$ cat src/rtl/bcd_stopwatch_ctrl.sv
// Stopwatch sequencer for an external N-decade BCD counter: turns command pulses
// into a prescaled count strobe and a clear pulse, with lap capture, alarm and overflow.
module bcd_stopwatch_ctrl #(
  parameter int N   = 3,
  parameter int DIV = 4
) (
  input  logic           clk,
  input  logic           reset,
  input  logic           start,
  input  logic           stop,
  input  logic           clear,
  input  logic           lap,
  input  logic [4*N-1:0] target,
  input  logic [4*N-1:0] q_flat,
  output logic           cnt_en,
  output logic           cnt_clr,
  output logic [4*N-1:0] lap_q,
  output logic           lap_valid,
  output logic           running,
  output logic           alarm,
  output logic           overflow
);

  localparam int W     = 4 * N;
  localparam int PRE_W = (DIV > 1) ? $clog2(DIV) : 1;
  localparam logic [PRE_W-1:0] PRE_LAST  = PRE_W'(DIV - 1);
  localparam logic [W-1:0]     ALL_NINES = {N{4'h9}};

  typedef enum logic [1:0] {IDLE, RUN, PAUSE, DONE} state_t;

  state_t           state;
  logic [PRE_W-1:0] pre;
  logic             tick;
  logic             match;
  logic             at_nines;
  logic             lap_take;

  // A zero target disables the alarm; non-BCD targets are compared raw and simply never hit.
  assign match    = (target != '0) && (q_flat == target);
  assign at_nines = (q_flat == ALL_NINES);
  assign tick     = (state == RUN) && (pre == PRE_LAST);
  assign cnt_en   = tick && !clear && !stop && !match && !at_nines;
  assign running  = (state == RUN);
  assign lap_take = lap && (state != IDLE);

  always_ff @(posedge clk or posedge reset) begin
    if (reset) begin
      state     <= IDLE;
      pre       <= '0;
      cnt_clr   <= 1'b0;
      lap_q     <= '0;
      lap_valid <= 1'b0;
      alarm     <= 1'b0;
      overflow  <= 1'b0;
    end else begin
      cnt_clr   <= clear;
      lap_valid <= lap_take;
      if (lap_take) begin
        lap_q <= q_flat;
      end

      if (clear) begin
        state    <= IDLE;
        pre      <= '0;
        alarm    <= 1'b0;
        overflow <= 1'b0;
      end else begin
        case (state)
          IDLE: begin
            if (start) begin
              state <= RUN;
              pre   <= '0;
            end
          end
          RUN: begin
            // Stop keeps pre so a resume finishes the interrupted prescaler period.
            if (stop) begin
              state <= PAUSE;
            end else if (match) begin
              state <= DONE;
              alarm <= 1'b1;
            end else if (tick && at_nines) begin
              state    <= DONE;
              overflow <= 1'b1;
            end else begin
              pre <= (pre == PRE_LAST) ? '0 : pre + PRE_W'(1);
            end
          end
          PAUSE: begin
            if (!stop && start) begin
              state <= RUN;
            end
          end
          DONE: begin
            state <= DONE;
          end
          default: state <= IDLE;
        endcase
      end
    end
  end

endmodule
$ cat config.mk
export PLATFORM = ihp-sg13g2
export DESIGN_NAME = bcd_stopwatch_ctrl
export DESIGN_NICKNAME = d
export VERILOG_FILES = /design/src/rtl/bcd_stopwatch_ctrl.sv
export SDC_FILE = /design/constraint.sdc
export NUM_CORES = 1
export LEC_CHECK = 0
export BUFFER_PORTS_ARGS = -buffer_cell sg13g2_buf_4
export CAP_MARGIN = 25
export CORE_AREA = 20 20 83 86
export CTS_BUF_LIST = sg13g2_buf_8
export CTS_CLUSTER_SIZE = 6
export DETAILED_ROUTE_END_ITERATION = 12
export DIE_AREA = 0 0 103 106
export HOLD_SLACK_MARGIN = 0.15
export PLACE_DENSITY_LB_ADDON = 0.2
export SETUP_SLACK_MARGIN = 0.02
export SLEW_MARGIN = 20
export SYNTH_ARGS = -nofsm -noshare
export SYNTH_HDL_FRONTEND = slang
export SYNTH_SLANG_ARGS = --single-unit
$ cat constraint.sdc
create_clock -name clk -period 3.2 [get_ports clk]
set_clock_uncertainty 0.15 [all_clocks]
set_input_delay 0.48 -clock clk [delete_from_list [all_inputs] [get_ports clk]]
set_output_delay 0.48 -clock clk [all_outputs]
set_load 0.05 [all_outputs]
==> impl_results.md, run 1 <==
* Worst Setup Path Type: primary input to primary output
* # port buffers at 47
* Site Rows at 16
* Place WS at 1.08 ns
* Gate power share at 24.8%
* Die area at 10900 um^2
* Fill count at 162
* Worst EP required at 2.57 ns
* F_max at 463 MHz
* Unrepaired setup endpoints after global routing: false
* Share of cells above drive strength 1 at 36.3%
* CP arrival at 1.53 ns
* Core area at 3770 um^2
* Post-Syn Instances at 105
* Synth Cell Area at 1930 um^2
* Final TNS setup at 0 ns
* Yosys Warn Count at 1
* Metal4 routed WL at 180 um
* Max Slew Vio Count at 0
* Pin count of the biggest net entering global routing at 9
* CTS buffer count at 5
* HPWL Detailed at 3820 um
* Initial antenna violation count at 0
* Period utilization at 67.5%
* CTS tree: built
* Clk sinks at 20
* Vias at 917
* DR iter-0 viols at 65
* Crit end category: primary output
* Power Density at 280 nW/um^2
* DR WL Metal3 at 1860 um
* Via/cell ratio at 5.73
* Post-layout min period at 2.16 ns
* Commonest non-fill, non-tap cells in the layout: 47 x buf_4, 20 x dfrbpq_1, 10 x o21ai_1, 10 x inv_1, 10 x xnor2_1
* Clock Tree Root: buf_8
* Tap cells at 0
* Global route overflow at 0
* Sequential power share at 52.3%
* Die Width at 103 um
* Number of diodes at 0
* First-pass GRT wire length at 7020 um
* Final GP Congestion at 0.558
* Synthesized Nets at 135
* Synth top area cells: dfrbpq_1 51%, mux2_1 8.5%, xnor2_1 7.5%, o21ai_1 4.7%, nor4_2 4.5%
* Clock power frac at 22.9%
* Post-synthesis register bit count at 20
* Sw Ratio at 24.2%
* Vias in the first global route at 1003
* Initial core utilization at 51.2%
* Worst-path clk slew at 0.03 ns
* Cell-internal power at 588 uW
* Clock Tree Buf Depth at 2
* Status: complete, no violations
* Synth cell types at 23
* Max-fanout violation count at 0
* Worst VDD drop at 1600 uV
* LEAKAGE at 88.3 nW
* IO Count at 48
* Drt drc at 0
* P_sw at 188 uW
* All-layer global routing usage at 6.29%
* Avg Cell Area, Syn at 18.4 um^2
* Die height at 106 um
* Final hold viol count at 0
* Post-Route Utilization at 73.4%
* Startpoint type of the worst setup path: primary input
* Area leader, netlist: dfrbpq_1
* Routed length on Metal2 at 2500 um
* Area share of the largest cell type after synthesis at 50.8%
* Worst-Skew Late Latency at 0.14 ns
* Fin nets at 192
* Routed WL per cell at 28.4 um
* ANT nets after route at 0
* Max_cap viols at 0
* Worst Slack Setup Final at 1.04 ns
* Routed Wire Length at 4540 um
* Worst slew pin tran at 0.524 ns
* Crit path max fanout at 8
* Area growth, synth to finish at 43.5%
* Max-slew headroom at 79.1%
* Pre-Repair DR Iteration Count at 3
* Setup Fix Bufs, Post-CTS at 0
* H-tree levels at 2
* Most common cell after layout, fill and taps aside: buf_4
* # setup viols final at 0
* Worst hold slack at 0.154 ns
* Seq/Total Area, Yosys at 50.8%
* Worst min path class: flop to flop
state kept, by name, summed over array words and instances (netlist names):
signal	flops
lap_q	12
pre	2
state	2
alarm	1
cnt_clr	1
lap_valid	1
overflow	1
routing by layer:
metal	GRT usage [%]	part of all wire, %
Metal2	16.9	55
Metal3	8.76	41
Metal4	0.874	4.0
Metal5	0	0
logic make-up (layout without fill, tap and decap cells):
family | Yosys count | count (layout) | share of synthesized area, %
buf+inv | 12 | 67 | 3.57
mux | 10 | 10 | 9.49
compound gates | 16 | 16 | 7.80
xor+xnor | 11 | 11 | 8.27
simple gates | 36 | 36 | 20.1
flops | 20 | 20 | 50.8
final timing paths:
kind | cells after the start | end | start | slack (ns)
min in group asynchronous | 2 | state[1] | reset | 0.53
max reg2reg | 3 | lap_q[2] | state[1] | 1.75
max | 7 | cnt_en | target[8] | 1.04
max in group asynchronous | 3 | lap_q[10] | reset | 2.09
min reg2reg | 2 | lap_q[7] | lap_q[7] | 0.15
min | 2 | lap_q[7] | lap_q[7] | 0.15
cell type report:
type / count / area [um^2] / area share (%)
Timing Repair Buffer: 52 / 737 / 26.6
Inverter: 10 / 54.4 / 1.96
Clock buffer: 5 / 118 / 4.26
Multi-Input combinational cell: 73 / 882 / 31.8
Sequential cell: 20 / 980 / 35.4
cells in the mapped netlist, drive strengths merged:
master	number
a21oi	6
and2	3
buf	2
dfrbpq	20
inv	10
mux2	10
nand2	3
nand2b	2
nand3	2
nand3b	2
nand4	3
nor2	6
nor2b	3
nor3	3
nor4	7
o21ai	10
or3	1
or4	1
xnor2	10
xor2	1
metrics by stage:
stage	cell area, um^2	power [mW]	cells
floorplan	1930	0.513	105
global placement	2620	0.596	153
detailed placement	2620	0.603	153
CTS	2770	0.782	160
global route	2770	0.802	160
finish	2770	0.776	160
power by group through the flow:
stage               clock network, mW  registers, mW  logic, mW
floorplan                           0          0.468     0.0449
detailed placement                  0          0.408      0.195
CTS                             0.180          0.407      0.195
global placement                    0          0.406      0.190
global route                    0.188          0.410      0.204
finish                          0.178          0.406      0.192
worst max-delay path, stage by stage:
cell	delay [ns]
buf_4	0.06
nor4_1	0.20
nand3_1	0.14
a21oi_1	0.13
nor4_2	0.11
nor4_1	0.22
buf_4	0.19
timing repair:
item / in CTS / in global routing
hold buffers: 2 / 0
hold endpoints to repair: 2 / 0
resized for setup: 0 / 0
(Power assumes the default switching activity.)
==> run 2, diff against run 1 <==
--- a/config.mk
+++ b/config.mk
@@ -7,11 +7,11 @@
 export LEC_CHECK = 0
 export BUFFER_PORTS_ARGS = -buffer_cell sg13g2_buf_4
 export CAP_MARGIN = 25
-export CORE_AREA = 20 20 83 86
+export CORE_MARGIN = 20
+export CORE_UTILIZATION = 45
 export CTS_BUF_LIST = sg13g2_buf_8
 export CTS_CLUSTER_SIZE = 6
 export DETAILED_ROUTE_END_ITERATION = 12
-export DIE_AREA = 0 0 103 106
 export HOLD_SLACK_MARGIN = 0.15
 export PLACE_DENSITY_LB_ADDON = 0.2
 export SETUP_SLACK_MARGIN = 0.02
==> constraint.sdc (replaced) <==
create_clock -name clk -period 1.9 [get_ports clk]
set_clock_uncertainty 0.15 [all_clocks]
set_input_delay 0.285 -clock clk [delete_from_list [all_inputs] [get_ports clk]]
set_output_delay 0.285 -clock clk [all_outputs]
set_load 0.05 [all_outputs]
==> run 2 against run 1 <==
Effect of this change: die area increased by 1.9%; core utilization decreased by 2.5 points; global-route usage decreased by 0.059 points; register-to-register slack got worse by 1.0 ns; clock-buffer cell count unchanged; critical endpoint unchanged; highest routed layer unchanged.
==> impl_results.md, run 2 (synthesis gave the netlist of run 1 again) <==
* Routed WL per cell at 28.3 um (-0.30%)
* Max Slew Vio Count at 0 (unchanged)
* Post-cts sizing count at 0 (unchanged)
* Clock Tree Buf Depth at 2 (unchanged)
* DP Area at 2630 um^2 (+0.55%)
* LEAKAGE at 94.4 nW (+7.0%)
* Area growth, synth to finish at 45.1%
* Vias in the first global route at 1007 (+0.40%)
* Fill count at 189 (+17%)
* Reg2Reg Depth at 5 (+2)
* CTS buffer count at 5 (unchanged)
* Initial antenna violation count at 0 (unchanged)
* Bufs and invs on worst path at 4 (+2)
* Max-fanout violation count at 0 (unchanged)
* Worst slew pin tran at 0.234 ns (-0.290 ns)
* Vias at 925 (+0.87%)
* Multi-input logic area at 882 um^2 (unchanged)
* Global route overflow at 0 (unchanged)
* Final hold viol count at 0 (unchanged)
* CP dominant cell by count: buf_4
* ANT nets after route at 0 (unchanged)
* Global Route Metal2 Usage at 16.9% (about the same)
* Largest Register: lap_q
* Fin nets at 195 (+1.6%)
* HPWL Detailed at 3660 um (-4.4%)
* Most Crowded Layer GR: Metal2
* Worst Setup Path Type: primary input to primary output
* Clk sinks at 20 (unchanged)
* # port buffers at 47 (unchanged)
* Final Instance Area at 2800 um^2 (+1.1%)
* Worst-Skew Late Latency at 0.14 ns (about the same)
* CP max stage cell: dlygate4sd3_1
* Pin count of the biggest net entering global routing at 9 (unchanged)
* First-pass GRT wire length at 7080 um (+0.91%)
* Post-layout min period at 1.76 ns
* Crit path max-delay family: buffers and inverters
* Drt drc at 0 (unchanged)
* CP cell instances: dlygate4sd3_1 > buf_4 > nor3_1 > inv_1 > nor4_1 > buf_4
* CTS tree: built
* Via/cell ratio at 5.67 (-0.98%)
* Worst path max stage delay at 0.36 ns (+0.14 ns)
* Worst R2R Start: state[1]
* # setup viols final at 0 (unchanged)
* Storage cell area at 980 um^2 (unchanged)
* Grt Metal4 use at 0% (-0.87 points)
* DR iter-0 viols at 54 (-17%)
* Power Density at 468 nW/um^2 (+67%)
* IO Count at 48 (unchanged)
* Core area at 3950 um^2 (+4.6%)
* Max-slew headroom at 90.7% (+12 points)
* Largest register FFs at 12 (unchanged)
* H-tree levels at 2 (unchanged)
* Share of cells above drive strength 1 at 35.6% (-0.67 points)
* Crit end category: primary output
* Worst min path class: flop to flop
* Unrepaired setup endpoints after global routing: false
* Tap cells at 0 (unchanged)
* Startpoint type of the worst setup path: primary input
* Die Width at 106 um (+2.4%)
* Die area at 11100 um^2 (+1.9%)
* Most common cell after layout, fill and taps aside: buf_4
* Site Rows at 16 (unchanged)
* Initial core utilization at 48.9% (-2.3 points)
* WP depth at 6 (-1)
* Status: complete, no violations
* Routed Wire Length at 4610 um (+1.6%)
* Worst EP required at 1.46 ns (-1.11 ns)
* R2R setup slack at 0.72 ns (-1.03 ns)
* Die height at 106 um (-0.47%)
* F_max at 569 MHz
* Max_cap viols at 0 (unchanged)
* Worst Hold Path EP: pre[1]
* Final TNS setup at 0 ns (unchanged)
* All-layer global routing usage at 6.23% (-0.059 points)
* Worst VDD drop at 4100 uV (+160%)
* RR Endpoint: overflow
* Worst-path clk slew at 0.02 ns (about the same)
* Commonest non-fill, non-tap cells in the layout: 47 x buf_4, 20 x dfrbpq_1, 10 x o21ai_1, 10 x inv_1, 10 x xnor2_1
* Hold Path Stages at 1 (-1)
* Setup Fix Bufs, Post-CTS at 0 (unchanged)
* CP arrival at 1.32 ns (-0.21 ns)
* Period utilization at 92.5%
* Critical hold path startpoint: pre[1]
* Number of diodes at 0 (unchanged)
* Crit path max fanout at 8 (unchanged)
* Pre-Repair DR Iteration Count at 4 (+1)
* Clock Tree Root: buf_8
* Overall power at 1.31 mW (+69%)
* Final GP Congestion at 0.538 (-3.6%)
* Registers with the most flip-flops: lap_q x12, pre x2, state x2
* Metal3 Use GR at 9.06% (+0.31 points)
run 2: metrics by stage:
stage	utilization (%)	instances	hold slack (ns)	setup slack, ns
final	71.0	163	0.147	0.142
after global routing	71.0	163	0.171	0.0897
after CTS	71.0	163	0.150	0.138
after detailed placement	66.7	155	0.128	0.296
after global placement	66.7	155	0.126	0.324
after floorplan	-	105	0.119	0.0442
run 2: final cells by class:
class	instances	area share [%]
flip-flops and latches	20	35.0
multi-input cells	73	31.5
repair buffers	55	27.4
clock buffers	5	4.21
inverters	10	1.94
run 2: routing by layer:
metal	share of wire, %	wire length (um)	up-vias
Metal5	0	0	-
Metal4	0.22	10	0
Metal3	41	1900	4
Metal2	58	2700	424
Metal1	-	-	497
run 2: how the worst max path moves through the flow:
stage / start / endpoint / slack (ns)
6_report: clear / cnt_en / 0.14
5_1_grt: clear / cnt_en / 0.09
4_1_cts: clear / cnt_en / 0.14
3_5_place_dp: target[8] / cnt_en / 0.30
3_3_place_gp: target[8] / cnt_en / 0.32
2_1_floorplan: target[8] / cnt_en / 0.04
run 2: timing repair:
| item | 4_1_cts | 5_1_grt |
|---|---|---|
| hold buffers | 3 | 0 |
| setup endpoints to repair | 0 | 0 |
| endpoints found under the hold margin | 4 | 0 |
run 2: report_power, final:
group | total, mW | switching [mW] | internal (mW)
Sequential | 0.683 | 0.0269 | 0.656
Combinational | 0.331 | 0.183 | 0.148
Clock | 0.299 | 0.105 | 0.193
run 2: worst register-to-register path, stage by stage (launching register included):
cell	delay, ns
dfrbpq_1	0.23
nand2b_1	0.18
nor4_2	0.22
nand2b_1	0.10
o21ai_1	0.09
nor2b_1	0.10
==> run 3, diff against run 2 <==
--- a/config.mk
+++ b/config.mk
@@ -7,9 +7,8 @@
 export LEC_CHECK = 0
 export BUFFER_PORTS_ARGS = -buffer_cell sg13g2_buf_4
 export CAP_MARGIN = 25
-export CORE_MARGIN = 20
-export CORE_UTILIZATION = 45
-export CTS_BUF_LIST = sg13g2_buf_8
+export CORE_UTILIZATION = 49
+export CTS_BUF_LIST = sg13g2_buf_4 sg13g2_buf_8 sg13g2_buf_16
 export CTS_CLUSTER_SIZE = 6
 export DETAILED_ROUTE_END_ITERATION = 12
 export HOLD_SLACK_MARGIN = 0.15
==> constraint.sdc (replaced) <==
create_clock -name clk -period 2 [get_ports clk]
set_clock_uncertainty 0.15 [all_clocks]
set_input_delay 0.3 -clock clk [delete_from_list [all_inputs] [get_ports clk]]
set_output_delay 0.3 -clock clk [all_outputs]
set_load 0.05 [all_outputs]
==> run 3 against run 2 <==
Effect of this change: worst hold slack improved by 0.0032 ns; die area fell by 14%; sequential cell count did not move; via count rose by 3.8%; core utilization rose by 2.9 points; clock-buffer cell count did not move; non-clock buffer count rose by 2; sequential share of layout area rose by 0.16 points; global-route usage rose by 0.72 points.
==> impl_results.md, run 3 (synthesis gave the netlist of run 1 again) <==
* Clock Tree Root: buf_4
* Worst min path class: flop to flop
* Worst Setup Path Type: primary input to primary output
* Vias at 960 (+3.8%)
* Worst-path clk slew at 0.04 ns (+0.02 ns)
* CTS buffer count at 5 (unchanged)
* Worst-Skew Late Latency at 0.19 ns (+0.05 ns)
* Clock Tree Buf Depth at 2 (unchanged)
* All-layer global routing usage at 6.95% (+0.72 points)
* Setup Fix Bufs, Post-CTS at 0 (unchanged)
* CP arrival at 1.36 ns (+0.04 ns)
* Pre-Repair DR Iteration Count at 4 (unchanged)
* DP Area at 2630 um^2 (unchanged)
* Final hold viol count at 0 (unchanged)
* ANT nets after route at 0 (unchanged)
* Routed Wire Length at 4380 um (-5.1%)
* IO Count at 48 (unchanged)
* CP max stage cell: dlygate4sd3_1
* Routed WL per cell at 26.5 um (-6.2%)
* Post-layout min period at 1.81 ns
* Clock power frac at 15.4% (-7.4 points)
* Critical hold path startpoint: lap_q[0]
* R2R setup slack at 0.59 ns (-0.13 ns)
* Global route overflow at 0 (unchanged)
* Hold Path Stages at 2 (+1)
* Cell-internal power at 856 uW (-14%)
* Sequential power share at 56.9% (+4.9 points)
* RR Endpoint: lap_q[2]
* Final GP Congestion at 0.566 (+5.2%)
* Worst R2R Start: state[0]
* Initial core utilization at 51.2% (+2.3 points)
* Gate power share at 27.7% (+2.5 points)
* # port buffers at 47 (unchanged)
* Pin count of the biggest net entering global routing at 9 (unchanged)
* Largest register FFs at 12 (unchanged)
* Largest Register: lap_q
* Power Density at 407 nW/um^2 (-13%)
* Drt drc at 0 (unchanged)
* Max Slew Vio Count at 0 (unchanged)
* F_max at 553 MHz
* Sw Ratio at 24.5% (+0.48 points)
* Worst slew pin tran at 0.488 ns (+0.254 ns)
* Site Rows at 16 (unchanged)
* Tap cells at 0 (unchanged)
* Registers with the most flip-flops: lap_q x12, pre x2, state x2
* Worst EP required at 1.55 ns (+0.09 ns)
* Die Width at 97.8 um (-7.3%)
* Clk sinks at 20 (unchanged)
* Max-fanout violation count at 0 (unchanged)
* Die height at 97.8 um (-7.3%)
* H-tree levels at 2 (unchanged)
* Area growth, synth to finish at 44.5%
* Most common cell after layout, fill and taps aside: buf_4
* Overall power at 1.13 mW (-14%)
* # setup viols final at 0 (unchanged)
* Worst VDD drop at 3570 uV (-13%)
* CP cell instances: dlygate4sd3_1 > buf_4 > xnor2_1 > nand4_1 > nor4_2 > nor4_1 > buf_4
* First-pass GRT wire length at 6750 um (-4.7%)
* Reg2Reg Depth at 3 (-2)
* Multi-input logic area at 882 um^2 (unchanged)
* Startpoint type of the worst setup path: primary input
* Final TNS setup at 0 ns (unchanged)
* Via/cell ratio at 5.82 (+2.5%)
* Share of cells above drive strength 1 at 35.2% (-0.43 points)
* Status: complete, no violations
* HPWL Detailed at 3640 um (-0.39%)
* Unrepaired setup endpoints after global routing: false
* Fin nets at 197 (+1.0%)
* Initial antenna violation count at 0 (unchanged)
* Worst Slack Setup Final at 0.191 ns (+0.0490 ns)
* Worst Hold Path EP: lap_q[0]
* CTS tree: built
* Max-slew headroom at 80.5% (-10 points)
* Worst path max stage delay at 0.35 ns (about the same)
* LEAKAGE at 83.9 nW (-11%)
* Storage cell area at 980 um^2 (unchanged)
* Vias in the first global route at 988 (-1.9%)
* Crit end category: primary output
* CP dominant cell by count: buf_4
* Place WS at 0.389 ns (+0.0930 ns)
* Die area at 9560 um^2 (-14%)
* Max_cap viols at 0 (unchanged)
* Crit path max fanout at 3 (-5)
* Number of diodes at 0 (unchanged)
* Core area at 3770 um^2 (-4.4%)
* Commonest non-fill, non-tap cells in the layout: 52 x buf_4, 20 x dfrbpq_1, 10 x o21ai_1, 10 x inv_1, 10 x xnor2_1
* DR iter-0 viols at 28 (-48%)
* Final Instance Area at 2790 um^2 (-0.45%)
* Period utilization at 90.4%
* Fill count at 172 (-9.0%)
* P_sw at 278 uW (-12%)
-- run 3: cell count changes in the layout (fill, tap and decap cells not counted), sizes merged --
cell,previous run,this run
dlygate4sd3,3,5
-- run 3: cell type report --
cell class,instances,share of cell area [%]
Sequential cell,20,35.1
Multi-Input combinational cell,73,31.6
Timing Repair Buffer,57,28.7
Clock buffer,5,2.60
Inverter,10,1.95
-- run 3: worst max-delay path by stage --
stage | start | endpoint | slack (ns) | depth (start not counted)
after floorplan | target[8] | cnt_en | 0.11 | 5
after global placement | target[8] | cnt_en | 0.39 | 7
after detailed placement | target[8] | cnt_en | 0.39 | 7
after CTS | clear | cnt_en | 0.22 | 6
after global routing | q_flat[11] | cnt_en | 0.13 | 7
final | q_flat[11] | cnt_en | 0.19 | 7
-- run 3: power by group through the flow --
stage / Sequential [mW] / Clock, mW / Combinational [mW]
after detailed placement: 0.652 / 0 / 0.308
after global placement: 0.650 / 0 / 0.304
final: 0.646 / 0.174 / 0.314
after global routing: 0.652 / 0.196 / 0.332
after CTS: 0.647 / 0.180 / 0.315
after floorplan: 0.749 / 0 / 0.0718
-- run 3: through the flow --
step | hold WS, ns | cells | utilization, %
5_1_grt | 0.157 | 165 | 73.9
4_1_cts | 0.154 | 163 | 73.0
6_report | 0.150 | 165 | 73.9
3_3_place_gp | 0.125 | 155 | 69.8
2_1_floorplan | 0.119 | 105 | -
3_5_place_dp | 0.135 | 155 | 69.8
-- run 3: layer usage --
| layer | global-route usage, % | vias up | wire length [um] |
|---|---|---|---|
| Metal3 | 9.95 | 33 | 1770 |
| Metal4 | 0 | 0 | 154 |
| Metal1 | - | 504 | - |
| Metal5 | 0 | - | 0 |
| Metal2 | 19.1 | 423 | 2450 |
-- run 3: timing repair --
item | 4_1_cts | 5_1_grt
hold buffers | 3 | 2
endpoints found under the hold margin | 7 | 2
resized for setup | 0 | 0
-- run 3: worst max-delay path, delay by kind of cell --
family                    cells  cell delay, ns
buffers and inverters         3            0.56
xor gates and xnor gates      1            0.09
and+or+nand+nor               3            0.41
